[config.mk]
export PLATFORM = asap7
export DESIGN_NAME = alu_issue_sched_flat
export DESIGN_NICKNAME = d
export VERILOG_FILES = /design/src/rtl/alu_issue_sched_if.sv /design/src/rtl/alu_issue_sched.sv /design/src/flat_wrapper.sv
export SDC_FILE = /design/constraint.sdc
export NUM_CORES = 1
export LEC_CHECK = 0
export ABC_CLOCK_PERIOD_IN_PS = 800
export BUFFER_PORTS_ARGS = -buffer_cell BUFx4_ASAP7_75t_R
export CORE_ASPECT_RATIO = 0.9
export CORE_MARGIN = 2
export CORE_UTILIZATION = 51
export CORNER = BC
export DETAILED_ROUTE_END_ITERATION = 10
export PLACE_DENSITY = 0.92
export SLEW_MARGIN = 30
export SYNTH_ARGS = -nofsm -noshare
export SYNTH_HDL_FRONTEND = slang
export SYNTH_SLANG_ARGS = --single-unit
[constraint.sdc]
# times in ps, capacitances in fF
create_clock -name clk -period 800 [get_ports clk]
set_input_delay 120 -clock clk [delete_from_list [all_inputs] [get_ports clk]]
set_output_delay 120 -clock clk [all_outputs]
set_load 0.5 [all_outputs]
[src/rtl/alu_issue_sched_if.sv]
// Handshake bundle between the ALU reservation stations, the ALU, the CDB arbiter and
// the ALU issue scheduler.
interface alu_issue_sched_if #(
    parameter int unsigned ROB_DEPTH = 8,
    parameter int unsigned NUM_RS    = 4
);
    localparam int unsigned TW = $clog2(ROB_DEPTH);

    logic                       flush;
    logic [NUM_RS-1:0]          rs_req;
    logic [NUM_RS-1:0][31:0]    rs_instr_i;
    logic [NUM_RS-1:0][31:0]    rs_data_A_i;
    logic [NUM_RS-1:0][31:0]    rs_data_B_i;
    logic [NUM_RS-1:0][TW-1:0]  rs_tag_i;
    logic [NUM_RS-1:0]          rs_grant;
    logic [31:0]                rs_instr;
    logic [31:0]                rs_data_A;
    logic [31:0]                rs_data_B;
    logic                       rs_alu_en;
    logic [TW-1:0]              rs_dest_tag;
    logic                       alu_resp;
    logic [31:0]                alu_result;
    logic [TW-1:0]              alu_tag_CDB;
    logic                       cdb_valid;
    logic [31:0]                cdb_data;
    logic [TW-1:0]              cdb_tag;
    logic                       cdb_gnt;
    logic                       illegal_op;

    modport master (
        output flush, rs_req, rs_instr_i, rs_data_A_i, rs_data_B_i, rs_tag_i,
               alu_resp, alu_result, alu_tag_CDB, cdb_gnt,
        input  rs_grant, rs_instr, rs_data_A, rs_data_B, rs_alu_en, rs_dest_tag,
               cdb_valid, cdb_data, cdb_tag, illegal_op
    );

    modport slave (
        input  flush, rs_req, rs_instr_i, rs_data_A_i, rs_data_B_i, rs_tag_i,
               alu_resp, alu_result, alu_tag_CDB, cdb_gnt,
        output rs_grant, rs_instr, rs_data_A, rs_data_B, rs_alu_en, rs_dest_tag,
               cdb_valid, cdb_data, cdb_tag, illegal_op
    );
endinterface

[src/rtl/alu_issue_sched.sv]
// Round-robin issue of ready ALU reservation-station entries into an execute register,
// with a 2-entry writeback queue feeding the CDB through a valid/grant handshake.
module alu_issue_sched #(
    parameter int unsigned ROB_DEPTH = 8,
    parameter int unsigned NUM_RS    = 4
) (
    input logic         clk,
    input logic         rst,
    alu_issue_sched_if.slave bus
);
    localparam int unsigned TW = $clog2(ROB_DEPTH);
    localparam int unsigned RW = $clog2(NUM_RS);

    logic              e_valid_q;
    logic [31:0]       e_instr_q;
    logic [31:0]       e_a_q;
    logic [31:0]       e_b_q;
    logic [TW-1:0]     e_tag_q;
    logic [31:0]       q_data_q [2];
    logic [TW-1:0]     q_tag_q  [2];
    logic              q_head_q;
    logic              q_tail_q;
    logic [1:0]        q_count_q;
    logic [RW-1:0]     rr_q;

    logic              pop;
    logic              push;
    logic              e_drain;
    logic              can_issue;
    logic              gnt_found;
    logic              issue;
    logic [RW-1:0]     gnt_idx;
    logic [RW-1:0]     scan_idx;

    always_comb begin
        pop       = (q_count_q != 2'd0) & bus.cdb_gnt;
        e_drain   = e_valid_q & (~bus.alu_resp | (q_count_q != 2'd2) | pop);
        can_issue = ~bus.flush & (~e_valid_q | e_drain);
        push      = e_drain & bus.alu_resp & ~bus.flush;
        gnt_found = 1'b0;
        gnt_idx   = rr_q;
        scan_idx  = rr_q;
        // Scan starts at rr and wraps naturally because NUM_RS is a power of two
        for (int unsigned k = 0; k < NUM_RS; k++) begin
            scan_idx = rr_q + RW'(k);
            if (!gnt_found && bus.rs_req[scan_idx]) begin
                gnt_found = 1'b1;
                gnt_idx   = scan_idx;
            end
        end
        // Grant is combinational, so it must be masked while reset is held
        issue = can_issue & gnt_found & ~rst;
    end

    assign bus.rs_grant    = issue ? (NUM_RS'(1) << gnt_idx) : '0;
    assign bus.rs_alu_en   = e_valid_q;
    assign bus.rs_instr    = e_instr_q;
    assign bus.rs_data_A   = e_a_q;
    assign bus.rs_data_B   = e_b_q;
    assign bus.rs_dest_tag = e_tag_q;
    assign bus.cdb_valid   = (q_count_q != 2'd0);
    assign bus.cdb_data    = q_data_q[q_head_q];
    assign bus.cdb_tag     = q_tag_q[q_head_q];
    assign bus.illegal_op  = e_drain & ~bus.alu_resp & ~bus.flush;

    always_ff @(posedge clk or posedge rst) begin
        if (rst) begin
            e_valid_q   <= 1'b0;
            e_instr_q   <= '0;
            e_a_q       <= '0;
            e_b_q       <= '0;
            e_tag_q     <= '0;
            q_data_q[0] <= '0;
            q_data_q[1] <= '0;
            q_tag_q[0]  <= '0;
            q_tag_q[1]  <= '0;
            q_head_q    <= 1'b0;
            q_tail_q    <= 1'b0;
            q_count_q   <= 2'd0;
            rr_q        <= '0;
        end else if (bus.flush) begin
            e_valid_q <= 1'b0;
            q_head_q  <= 1'b0;
            q_tail_q  <= 1'b0;
            q_count_q <= 2'd0;
        end else begin
            if (issue) begin
                e_valid_q <= 1'b1;
                e_instr_q <= bus.rs_instr_i[gnt_idx];
                e_a_q     <= bus.rs_data_A_i[gnt_idx];
                e_b_q     <= bus.rs_data_B_i[gnt_idx];
                e_tag_q   <= bus.rs_tag_i[gnt_idx];
                rr_q      <= gnt_idx + RW'(1);
            end else if (e_drain) begin
                e_valid_q <= 1'b0;
            end
            if (push) begin
                q_data_q[q_tail_q] <= bus.alu_result;
                q_tag_q[q_tail_q]  <= bus.alu_tag_CDB;
                q_tail_q           <= ~q_tail_q;
            end
            if (pop) begin
                q_head_q <= ~q_head_q;
            end
            q_count_q <= q_count_q + {1'b0, push} - {1'b0, pop};
        end
    end
endmodule

[src/flat_wrapper.sv]
// flat-port wrapper written by rule: the top's interface ports become plain ports
module alu_issue_sched_flat 
#(
    parameter int unsigned ROB_DEPTH = 8,
    parameter int unsigned NUM_RS    = 4
)
  (clk, rst, bus_flush, bus_rs_req, bus_rs_instr_i, bus_rs_data_A_i, bus_rs_data_B_i, bus_rs_tag_i, bus_alu_resp, bus_alu_result, bus_alu_tag_CDB, bus_cdb_gnt, bus_rs_grant, bus_rs_instr, bus_rs_data_A, bus_rs_data_B, bus_rs_alu_en, bus_rs_dest_tag, bus_cdb_valid, bus_cdb_data, bus_cdb_tag, bus_illegal_op);
  alu_issue_sched_if #(.ROB_DEPTH(ROB_DEPTH), .NUM_RS(NUM_RS)) bus_i ();
  input logic clk;
  input logic rst;
  input wire logic [$bits(bus_i.flush)-1:0] bus_flush;
  input wire logic [$bits(bus_i.rs_req)-1:0] bus_rs_req;
  input wire logic [$bits(bus_i.rs_instr_i)-1:0] bus_rs_instr_i;
  input wire logic [$bits(bus_i.rs_data_A_i)-1:0] bus_rs_data_A_i;
  input wire logic [$bits(bus_i.rs_data_B_i)-1:0] bus_rs_data_B_i;
  input wire logic [$bits(bus_i.rs_tag_i)-1:0] bus_rs_tag_i;
  input wire logic [$bits(bus_i.alu_resp)-1:0] bus_alu_resp;
  input wire logic [$bits(bus_i.alu_result)-1:0] bus_alu_result;
  input wire logic [$bits(bus_i.alu_tag_CDB)-1:0] bus_alu_tag_CDB;
  input wire logic [$bits(bus_i.cdb_gnt)-1:0] bus_cdb_gnt;
  output wire logic [$bits(bus_i.rs_grant)-1:0] bus_rs_grant;
  output wire logic [$bits(bus_i.rs_instr)-1:0] bus_rs_instr;
  output wire logic [$bits(bus_i.rs_data_A)-1:0] bus_rs_data_A;
  output wire logic [$bits(bus_i.rs_data_B)-1:0] bus_rs_data_B;
  output wire logic [$bits(bus_i.rs_alu_en)-1:0] bus_rs_alu_en;
  output wire logic [$bits(bus_i.rs_dest_tag)-1:0] bus_rs_dest_tag;
  output wire logic [$bits(bus_i.cdb_valid)-1:0] bus_cdb_valid;
  output wire logic [$bits(bus_i.cdb_data)-1:0] bus_cdb_data;
  output wire logic [$bits(bus_i.cdb_tag)-1:0] bus_cdb_tag;
  output wire logic [$bits(bus_i.illegal_op)-1:0] bus_illegal_op;
  assign bus_i.flush = bus_flush;
  assign bus_i.rs_req = bus_rs_req;
  assign bus_i.rs_instr_i = bus_rs_instr_i;
  assign bus_i.rs_data_A_i = bus_rs_data_A_i;
  assign bus_i.rs_data_B_i = bus_rs_data_B_i;
  assign bus_i.rs_tag_i = bus_rs_tag_i;
  assign bus_i.alu_resp = bus_alu_resp;
  assign bus_i.alu_result = bus_alu_result;
  assign bus_i.alu_tag_CDB = bus_alu_tag_CDB;
  assign bus_i.cdb_gnt = bus_cdb_gnt;
  assign bus_rs_grant = bus_i.rs_grant;
  assign bus_rs_instr = bus_i.rs_instr;
  assign bus_rs_data_A = bus_i.rs_data_A;
  assign bus_rs_data_B = bus_i.rs_data_B;
  assign bus_rs_alu_en = bus_i.rs_alu_en;
  assign bus_rs_dest_tag = bus_i.rs_dest_tag;
  assign bus_cdb_valid = bus_i.cdb_valid;
  assign bus_cdb_data = bus_i.cdb_data;
  assign bus_cdb_tag = bus_i.cdb_tag;
  assign bus_illegal_op = bus_i.illegal_op;
  alu_issue_sched #(.ROB_DEPTH(ROB_DEPTH), .NUM_RS(NUM_RS)) u_core (.clk(clk), .rst(rst), .bus(bus_i));
endmodule
; Word level (Yosys, flattened, before mapping)
; Index checks and enable logic that the tools add are counted.
[op_classes]
n_addsub = 6
order_cmp = 8
n_eq_ne = 1
shifts = 1
muxes = 44
n_bitwise = 20
n_reduce_logical = 13
[ops]
columns = cell, count
row1 = 32-bit 2-to-1 mux, 7
row2 = 32-bit binary-select mux with 2-bit select, 3
row3 = 64-bit bitwise mux, 1
row4 = 32-bit demux with 1-bit select, 1
row5 = "2-bit by 3-bit less-than comparator with 1-bit output, second input constant", 5
row6 = 1-bit 2-to-1 mux, 15
row7 = 3-bit 2-to-1 mux, 5
row8 = 1-bit AND, 9
row9 = 1-bit binary-select mux with 2-bit select, 4
row10 = 2-bit 2-to-1 mux, 4
row11 = 3-bit binary-select mux with 2-bit select, 1
row12 = 6-bit bitwise mux, 1
row13 = 1-bit inverter, 6
row14 = 2-bit nonzero test, 3
row15 = "2-bit by 1-bit adder with 2-bit output, second input constant", 2
row16 = "2-bit adder, second input constant", 2
row17 = "2-bit >= comparator, second input constant", 2
row18 = 1-bit logical AND, 4
row19 = 4-bit 2-to-1 mux, 1
row20 = 1-bit inverter with 2-bit output, 2
row21 = 2-bit AND reduction, 2
row22 = "1-bit by 2-bit << shifter with 4-bit output, first input constant", 1
row23 = 3-bit demux with 1-bit select, 1
row24 = 1-bit zero test, 3
row25 = other kinds (6), 8
[word_totals]
regBits = 176
inputBits = 440
out_inout_bits = 141
elab_cells = 106

; Depth between registers and ports, before layout
; Gate-level depths: netlist (run 1).
[logic_depth]
ltp_word = 16
ltp_mapped = 9
ltp_nobuf = 5

; Least setup slack after synthesis (run 1)
; No wires, ideal clock.
[synth_path]
path_type = in2out
from = input port rst
to = output port bus_rs_grant[0]
arrival_ps = 652.8
required_ps = 680.0
slack_ps = 27.2
cell_stages = 7
path_buffers = 2
cell_sequence = INVx1 -> AND3x1 -> NAND2x1 -> OR2x2 -> BUFx2 -> BUFx3 -> NOR2x1
[synth_via]
elab_chain_len = 3
[synth_rtl]
columns = item, line
row1 = start: declaration, flat_wrapper.sv:10  ; input logic rst;
row2 = 1-bit inverter, alu_issue_sched.sv:52  ; issue = can_issue & gnt_found & ~rst;
row3 = 1-bit AND, alu_issue_sched.sv:52
row4 = 4-bit 2-to-1 mux, alu_issue_sched.sv:55  ; assign bus.rs_grant = issue ? (NUM_RS'(1) << gnt_idx) : '0;
row5 = end: declaration, flat_wrapper.sv:21  ; output wire logic [$bits(bus_i.rs_grant)-1:0] bus_rs_grant;
; No other way between the ends.

; Final worst setup path (run 1)
[layout_path]
from = input port bus_rs_req[0]
to = output port bus_rs_grant[1]
[layout_via]
elab_chain_len = 15
word_cells_on_any_way = 25
classes_between = 1 x shift / 16 x mux / 2 x bitwise / 6 x reduce/logical
[layout_rtl]
columns = item, line
row1 = start: declaration, flat_wrapper.sv:12  ; input wire logic [$bits(bus_i.rs_req)-1:0] bus_rs_req;
row2 = 1-bit binary-select mux with 2-bit select, alu_issue_sched.sv:46  ; if (!gnt_found && bus.rs_req[scan_idx]) begin
row3 = 1-bit 2-to-1 mux (implied by the code), alu_issue_sched.sv:46
row4 = 1-bit 2-to-1 mux, alu_issue_sched.sv:46
row5 = 1-bit zero test, alu_issue_sched.sv:46
row6 = 1-bit logical AND, alu_issue_sched.sv:46
row7 = 1-bit 2-to-1 mux, alu_issue_sched.sv:46
row8 = 1-bit zero test, alu_issue_sched.sv:46
row9 = 1-bit logical AND, alu_issue_sched.sv:46
row10 = 1-bit 2-to-1 mux, alu_issue_sched.sv:46
row11 = 1-bit zero test, alu_issue_sched.sv:46
row12 = 1-bit logical AND, alu_issue_sched.sv:46
row13 = 1-bit 2-to-1 mux, alu_issue_sched.sv:46
row14 = 1-bit AND (2 in a row), alu_issue_sched.sv:52
row15 = 4-bit 2-to-1 mux *, alu_issue_sched.sv:55
; Every way passes the cells marked *; elsewhere a longest branch is shown, timed or not. The select of a mux whose other input is x is not followed.

==> results.toml, run 1 <==
[outcome]
status = "finished, final reports clean"

[placement]
post-place-cells = 2092
gp_congestion = 0.617
io_buffers = 580
hpwl_mm = 5.22

[pwr]
pwr-share-comb_pct = 56.0
totalPowerFinal_uw = 2090
leakage_uw = 0.147
powerDensity_nw_per_um2 = 8110
p_sw_uw = 762
p_sw_share_pct = 36.4
p_int_uw = 1330
power.clock.fraction_pct = 14.5
ir_worst_vdd_uv = 2830
seq_power_share_pct = 29.5

[critical_path]
crit_path_start = "bus_rs_req[0]"
rr_worst_depth = 8
end_kind = "primary output"
cp.arrival_ps = 344
cp-start-kind = "primary input"
cpPeakStageDelay_ps = 46
critPathMaxFanout = 200
r2r_slack_ps = 410
crit_required_ps = 680
r2r_end = "u_core.bus.rs_instr[30]"
crit_slowest_cell = "BUFx6f"
critPathKind = "in -> out"
crit_chain = "BUFx4, OR3x1, NAND2x2, BUFx6f, OAI21x1, BUFx6f, NOR2x1, BUFx4"
crit-reg2reg-launch = "u_core.rr_q[0]"

[synth]
synth_area_sq_um = 186
yosysWarningCount = 1
synth_seq_cells = 176
synth_cell_type_count = 25
avgSynthCellArea_sq_um = 0.139
seq_area_frac_synth_pct = 35.9
syn_inst = 1339

[grt]
grt.total_usage_pct = 14.6
grt_first_pass_wirelength_mm = 9.59
overflow = 0
grt_max_degree = 201
grt_pass1_vias = 15500

[detailed_routing]
vias = 16700
wl_per_cell_um = 3.18
drtPass1Iterations = 4
drtIter0Drc = 660
route.detailed.drc = 0
routed_wirelength_mm = 6.78
viasPerCell = 7.82
final_antenna_net_count = 0

[sta]
setup_viol_count_final = 0
skew_ps = 4.34
min_period_over_period_pct = 58.0
maxSlewViolCount = 0
max_freq_mhz = 2160
tns_ps = 0
rsz0062_at_grt = "false"
relSlewSlack_pct = 20.0
hold_violations = 0
tightest_slew_ps = 256
min_period_ps = 464

[min_path]
hold_end = "u_core.q_data_q[13]"
hold_start = "u_core.q_data_q[13]"
hold_class = "reg -> reg"
hold_depth = 2

[clock_network]
ctsResizeCount = 0
numCtsBuffers = 17
cts_hold_buffers = 0
clock-sinks = 176
clockBufferDepth = 2
h-tree-depth = 4
clk_pin_slew_ps = 15
cts_root_buf = "BUFx4"
cts_setup_buffers = 0
clk_latency_ps = 65
cts_tree = "done"

[die]
num_rows = 66
core_sq_um = 357
dieArea_sq_um = 533
die_y_um = 22.1
ios = 581
initial_core_util_pct = 52.0
die_x_um = 24.1

[layout]
layout.cells.non_filler = 2134
syn_to_final_growth_pct = 38.9
antenna_cells = 0
fin_nets = 2429
drive_gt1_share_pct = 53.1

[run]
cap_viol_max_count = 0
power by group through the flow:
stage,clock (uW),sequential [uW],combinational [uW]
CTS,305,617,1140
finish,304,618,1170
global placement,0,620,1130
floorplan,0,618,787
detailed placement,0,625,1140
global route,315,624,1210
flip-flops by register name (all words and copies together) (netlist names):
| name | count |
|---|---|
| u_core.bus.rs_data_A | 32 |
| u_core.rr_q | 2 |
| u_core.bus.rs_dest_tag | 3 |
| u_core.bus.rs_alu_en | 1 |
| u_core.bus.rs_instr | 32 |
| u_core.bus.rs_data_B | 32 |
| u_core.q_count_q | 2 |
| u_core.q_data_q | 64 |
| u_core.q_tail_q | 1 |
| u_core.q_tag_q | 6 |
| u_core.q_head_q | 1 |
cells by family (layout without fill, tap and decap cells):
group / count (synthesis) / in the layout / synth area share, %
flops: 176 / 176 / 35.9
simple gates: 339 / 339 / 16.1
other cells: 1 / 176 / 0.0235
compound gates: 520 / 520 / 38.0
xor+xnor: 4 / 4 / 0.345
buf+inv: 299 / 787 / 9.68
cells in the final DEF, fill, tap and decap left out, types with 6 or more instances in the layout:
master / netlist / routed
BUFx4: 0 / 581
NAND2x1: 212 / 210
DFFASRHQNx1: 176 / 176
TIEHIx1: 1 / 176
INVx1: 151 / 150
OA21x2: 113 / 113
OA211x2: 102 / 102
AO21x1: 102 / 102
AND2x2: 101 / 101
AO221x1: 99 / 99
OA221x2: 98 / 98
BUFx10: 0 / 17
BUFx16f: 0 / 11
NOR2x1: 6 / 6
BUFx6f: 2 / 6
Yosys cell counts:
master / n / area [sq um]
OR2x2: 4 / 0.350
AND3x1: 3 / 0.262
OA21x2: 113 / 11.5
TIEHIx1: 1 / 0.0437
BUFx6f: 2 / 0.292
AO21x1: 102 / 8.92
INVx1: 151 / 6.60
NOR2x1: 6 / 0.525
DFFASRHQNx1: 176 / 66.7
XNOR2x2: 4 / 0.642
AO31x2: 1 / 0.233
BUFx4f: 3 / 0.350
OR3x1: 5 / 0.437
AO221x1: 99 / 14.4
AOI211x1: 1 / 0.175
BUFx3: 22 / 1.92
OR5x1: 2 / 0.233
OA211x2: 102 / 11.9
OR4x1: 5 / 0.510
BUFx2: 121 / 8.82
OAI21x1: 4 / 0.467
NAND2x1: 212 / 18.5
NOR3x1: 1 / 0.160
OA221x2: 98 / 22.9
AND2x2: 101 / 8.84
layout make-up:
cell class              count  area [sq um]
tie cells                 176          7.70
fillers                  1601          99.0
clock inverters            14          3.73
inverters                 151          6.63
clock buffers              18          3.60
well taps                 132          3.85
repair buffers            604          64.5
flip-flops and latches    176          66.7
multi-input cells         863           101
how the worst max path moves through the flow:
stage	slack [ps]	cells past startpoint	end
floorplan	27	7	bus_rs_grant[0]
global placement	294	7	bus_rs_grant[0]
detailed placement	291	8	bus_rs_grant[1]
CTS	291	8	bus_rs_grant[1]
global route	325	8	bus_rs_grant[1]
finish	336	8	bus_rs_grant[1]
metal layers:
layer  global-route usage [%]  routed length, um  up-vias
M2                       26.1               1770     8667
M6                      0.229                 12        6
M1                          -                  -     5895
M4                       12.8               1460      407
M3                       23.9               2660     1691
M7                          0                  0        -
M5                       11.0                877       16
critical path: cells and delay by family:
kind,cells,cell delay [ps]
AO/OA/AOI/OAI,1,28
AND/OR/NAND/NOR,3,50
buffers and inverters,4,115
through the flow:
| step | utilization, % | setup WS (ps) | hold WS, ps | area (sq um) |
|---|---|---|---|---|
| floorplan | - | 27.2 | 46.9 | 193 |
| global placement | 69.0 | 294 | 47.5 | 246 |
| detailed placement | 69.4 | 291 | 47.7 | 248 |
| CTS | 71.4 | 291 | 48.4 | 255 |
| global route | 72.3 | 325 | 49.2 | 258 |
| finish | 72.3 | 336 | 48.4 | 258 |
(Power assumes the default switching activity.)
==> inputs of run 2 (changes only) <==
Settings changed: ABC_CLOCK_PERIOD_IN_PS 800 to 455.
Clock period 800 ps to 455 ps, I/O delays scaled along.
==> results.toml, run 2 (same netlist as run 1, synthesis figures left out) <==
[outcome]
status = "finished, final reports clean"

[layout]
antenna_cells = 0
finalCoreUtilization_pct = 71.5
largest_reg_flops = 64
final_cell_mix = "BUFx4, NAND2x1, DFFASRHQNx1, TIEHIx1, INVx1"
syn_to_final_growth_pct = 37.3
multiInputGateArea_sq_um = 101
seqCellArea_sq_um = 66.7
fin_nets = 2431
drive_gt1_share_pct = 53.2
nFillCells = 1614
largest-register = "u_core.q_data_q"
mostFrequentLayoutCell = "BUFx4"

[grt]
grt_pass1_vias = 15400
overflow = 0
grt_max_degree = 200
grt_first_pass_wirelength_mm = 9.41
grt_use_m4_pct = 11.8
top_usage_layer = "M2"
use_m3_pct = 23.5
use_m2_pct = 26.1
grt.total_usage_pct = 14.5

[die]
core_sq_um = 357
dieArea_sq_um = 533
ios = 581
initial_core_util_pct = 52.0
die_y_um = 22.1
die_x_um = 24.1
num_rows = 66

[critical_path]
cpPeakStageDelay_ps = 55
end_kind = "primary output"
critPathKind = "reg -> out"
crit_slowest_cell = "DFFASRHQNx1"
endpoint = "bus_rs_grant[2]"
crit_path_start = "u_core.rr_q[0]"
r2r_slack_ps = 110
rr_worst_depth = 8
r2r_end = "u_core.bus.rs_instr[30]"
cp-start-kind = "flop"
crit_top_cell = "OR3x1"
critPathMaxFanout = 107
crit_chain = "OR3x1, NAND2x2, BUFx6f, BUFx16f, OA21x2, OR3x1, INVx1, BUFx4"
crit_required_ps = 387
cp.arrival_ps = 314
crit-reg2reg-launch = "u_core.rr_q[0]"

[clock_network]
cts_setup_buffers = 0
cts_root_buf = "BUFx4"
cts_hold_buffers = 0
clk_latency_ps = 64
clk_pin_slew_ps = 13
clock-sinks = 176
h-tree-depth = 4
cts_tree = "done"
numCtsBuffers = 17
ctsResizeCount = 0
clockBufferDepth = 2

[pwr]
powerDensity_nw_per_um2 = 14200
ir_worst_vdd_uv = 6860
leakage_uw = 0.146

[run]
cap_viol_max_count = 0

[sta]
min_period_ps = 382
min_period_over_period_pct = 84.0
setup_viol_count_final = 0
max_freq_mhz = 2620
maxSlewViolCount = 0
relSlewSlack_pct = 25.9
tightest_slew_ps = 237
tns_ps = 0
hold_violations = 0
rsz0062_at_grt = "false"
skew_ps = 4.63

[detailed_routing]
viasPerCell = 7.77
drtIter0Drc = 662
drtPass1Iterations = 5
route.detailed.drc = 0
wl_per_cell_um = 3.12
final_antenna_net_count = 0
vias = 16600
routed_wirelength_mm = 6.67

[min_path]
hold_class = "in -> async"

[placement]
gp_congestion = 0.636
io_buffers = 580
hpwl_mm = 5.26
-- run 2: how the worst min path moves through the flow --
stage	start	endpoint	cells after the start
2_1_floorplan	u_core.q_data_q[0]	u_core.q_data_q[0]	2
3_3_place_gp	u_core.q_tag_q[1]	u_core.q_tag_q[1]	2
3_5_place_dp	u_core.q_data_q[10]	u_core.q_data_q[10]	2
4_1_cts	rst	u_core.bus.rs_instr[30]	2
5_1_grt	rst	u_core.bus.rs_instr[30]	2
6_report	rst	u_core.bus.rs_instr[30]	2
-- run 2: area by class of cell --
class | instances | share of cell area (%)
clock buffers | 22 | 1.71
well taps | 132 | 1.51
inverters | 151 | 2.61
repair buffers | 606 | 25.0
multi-input cells | 863 | 39.7
clock inverters | 9 | 0.326
tie cells | 176 | 3.02
flip-flops and latches | 176 | 26.2
-- run 2: report_power, final --
part	internal (uW)	switching [uW]	total, uW
sequential	908	175	1080
clock	282	232	514
combinational	1150	867	2020
total	2340	1270	3620
-- run 2: layer usage --
| layer | routed length [um] | part of all wire [%] |
|---|---|---|
| M7 | 0 | 0 |
| M6 | 0 | 0 |
| M5 | 919 | 14 |
| M4 | 1340 | 20 |
| M3 | 2600 | 39 |
| M2 | 1800 | 27 |
-- run 2: worst max-delay path: cells and delay by family, from the launching register on --
kind	cells	cell delay, ps
AOI/OAI and AO/OA	1	33
buffers and inverters	4	56
and+or+nand+nor	3	61
DFF	1	55
-- run 2: metrics by stage --
step / setup slack [ps] / total power [uW] / hold WS [ps] / std cells / cell area [sq um]
after detailed placement: 99.3 / 3090 / 48.1 / 2098 / 248
final: 72.9 / 3620 / 7.79 / 2135 / 255
after floorplan: 61.2 / 2460 / 46.9 / 1514 / 193
after CTS: 67.8 / 3600 / 4.73 / 2129 / 253
after global placement: 102 / 3060 / 47.6 / 2096 / 247
after global routing: 62.7 / 3720 / 4.49 / 2135 / 255
==> inputs of run 3 (changes only) <==
Settings changed: ABC_AREA set to 1, ABC_CLOCK_PERIOD_IN_PS 455 to 360, CORE_UTILIZATION 51 to 53, PLACE_DENSITY 0.92 to 0.93.
Clock period 455 ps to 360 ps, I/O delays scaled along.
==> results.toml, run 3 <==
[synth]
seq_area_frac_synth_pct = 30.8
synth_cell_type_count = 26
syn_inst = 1774
synth_area_sq_um = 217
async_flop_share_pct = 100
synth_seq_cells = 176
synth_common_cells = "NAND2x1, OAI21x1, DFFASRHQNx1, AO21x1, NOR2x1"
synth_most_common_cell = "NAND2x1"
avgSynthCellArea_sq_um = 0.122
synthTopCellsByArea = "DFFASRHQNx1, NAND2x1, OAI21x1"
yosysWarningCount = 1
synth.largest_area_cell = "DFFASRHQNx1"
synth-main-ff-cell = "DFFASRHQNx1"
synth_top_area_share_pct = 30.8

[critical_path]
crit_buf_inv = 4
crit_slowest_cell = "OAI21x1"
cpPeakStageDelay_ps = 51
cp-start-kind = "flop"
critPathKind = "reg -> reg"
cpLargestDelayFamily = "compound AO/OA/AOI/OAI gates"
cp.arrival_ps = 488
crit_required_ps = 419
critPathMaxFanout = 99
crit_top_cell = "OAI21x1"
crit_chain = "BUFx6f, XNOR2x2, BUFx3, OAI21x1, NAND2x2, NAND3x1, NOR2x1, NOR2x2, BUFx3, BUFx24, OAI21x1, NAND2x1, OAI21x1, OAI21x1"
end_kind = "flop"

[clock_network]
clk_latency_ps = 66
numCtsBuffers = 17
cts_root_buf = "BUFx4"
cts_tree = "done"
h-tree-depth = 4
clk_pin_slew_ps = 16
clock-sinks = 176
clockBufferDepth = 2

[die]
ios = 581
core_sq_um = 401
num_rows = 70
die_x_um = 25.3
die_y_um = 23.2
dieArea_sq_um = 587
initial_core_util_pct = 54.0

[detailed_routing]
viasPerCell = 7.37
drtIter0Drc = 443
drtPass1Iterations = 4
vias = 19400
route.detailed.drc = 0
final_antenna_net_count = 0
wl_per_cell_um = 2.84
routed_wirelength_mm = 7.49

[layout]
syn_to_final_growth_pct = 37.0
antenna_cells = 0
largest-register = "u_core.q_data_q"
largest_reg_flops = 64
drive_gt1_share_pct = 31.7
finalCoreUtilization_pct = 74.0
final_cell_mix = "BUFx4, NAND2x1, OAI21x1"
mostFrequentLayoutCell = "BUFx4"
fin_nets = 2926
nFillCells = 1742

[sta]
min_period_ps = 429
tightest_slew_ps = 380
relSlewSlack_pct = -18.7
maxSlewViolCount = 31
setup_viol_count_final = 80
hold_violations = 0
skew_ps = 4.27
max_freq_mhz = 2330
rsz0062_at_grt = "true"
finalWorstSetupSlack_ps = -69.1
min_period_over_period_pct = 119

[min_path]
hold_class = "in -> reg"

[grt]
grt_max_degree = 115
grt_first_pass_wirelength_mm = 10.7
overflow = 0
grt.total_usage_pct = 14.5
grt_pass1_vias = 18100

[placement]
hpwl_mm = 5.60
gp_congestion = 0.600
io_buffers = 580

[outcome]
status = "finished with violations"
violations = "slew limit, setup timing"

[run]
cap_viol_max_count = 0
run 3: cell types whose count changed after synthesis, sizes merged, moves of 6 or more:
cell | previous run | this run
AO221 | 99 | 0
OAI21 | 4 | 313
AOI21 | 0 | 6
AO21 | 102 | 174
OA21 | 113 | 36
NOR2 | 6 | 155
AND3 | 3 | 40
AND2 | 101 | 6
OA211 | 102 | 0
NAND2 | 212 | 453
NAND3 | 0 | 104
OA221 | 98 | 0
run 3: worst reg2reg max path: cells and delay by family (launching register included):
kind                   cells  stage delay, ps
XOR/XNOR                   1              29
buffers and inverters      4              77
flip-flops                 1              44
AND/OR/NAND/NOR            5              70
AO/OA/AOI/OAI              4             202
run 3: what timing repair did:
action                                 in CTS  in global routing
gates cloned                                0                  5
hold buffers                                1                  0
setup endpoints to repair                  86                103
endpoints found under the hold margin       1                  0
gates resized for setup                    14                 40
pin swaps                                   7                 65
setup buffers                              16                 26
run 3: metrics by stage:
step / setup WS [ps] / std cells / TNS, ps / hold WS (ps) / area, sq um
global route: -19.1 / 2639 / -736 / 3.69 / 297
detailed placement: -15.0 / 2558 / -443 / 46.5 / 282
finish: -69.1 / 2639 / -2599 / 7.41 / 297
CTS: 0.388 / 2607 / 0 / 5.56 / 290
floorplan: 34.1 / 1949 / 0 / 45.3 / 224
global placement: -8.51 / 2558 / -164 / 46.5 / 282
run 3: final cells by class:
type	count	area, sq um	area share, %
Multi-Input combinational cell	1294	134	45.2
Tap cell	140	4.08	1.38
Inverter	155	7.04	2.37
Sequential cell	176	66.7	22.5
Clock inverter	10	1.44	0.486
Tie cell	176	7.70	2.59
Clock buffer	22	4.36	1.47
Timing Repair Buffer	666	71.3	24.0
run 3: cells by family after synthesis:
kind of cell | share of synthesized area, %
buf+inv | 8.55
simple gates | 34.6
other cells | 0.0202
compound gates | 25.9
xor+xnor | 0.148
flops | 30.8
run 3: final timing paths:
path | start | to | slack, ps | cells after the start
worst max-delay path | u_core.rr_q[0] | u_core.bus.rs_instr[30] | -69 | 14
worst min-delay path | bus_alu_result[29] | u_core.q_data_q[29] | 7 | 2
worst max register to register | u_core.rr_q[0] | u_core.bus.rs_instr[30] | -69 | 14
max in group asynchronous | rst | u_core.q_data_q[36] | 121 | 4
worst min register to register | u_core.bus.rs_instr[15] | u_core.bus.rs_instr[15] | 47 | 2
min in group asynchronous | rst | u_core.bus.rs_instr[17] | 17 | 3
run 3: routing by layer:
metal	vias to the layer above	routed length, um	track usage, %
M3	1967	3230	25.7
M1	6949	-	-
M7	-	0	0
M4	404	1490	10.2
M6	0	0	0
M2	10100	2020	28.4
M5	6	747	8.30
Power of run 3 is left out: the tool's default activity adds up to more than one toggle a clock period on the data nets, which glitch-free logic cannot reach.
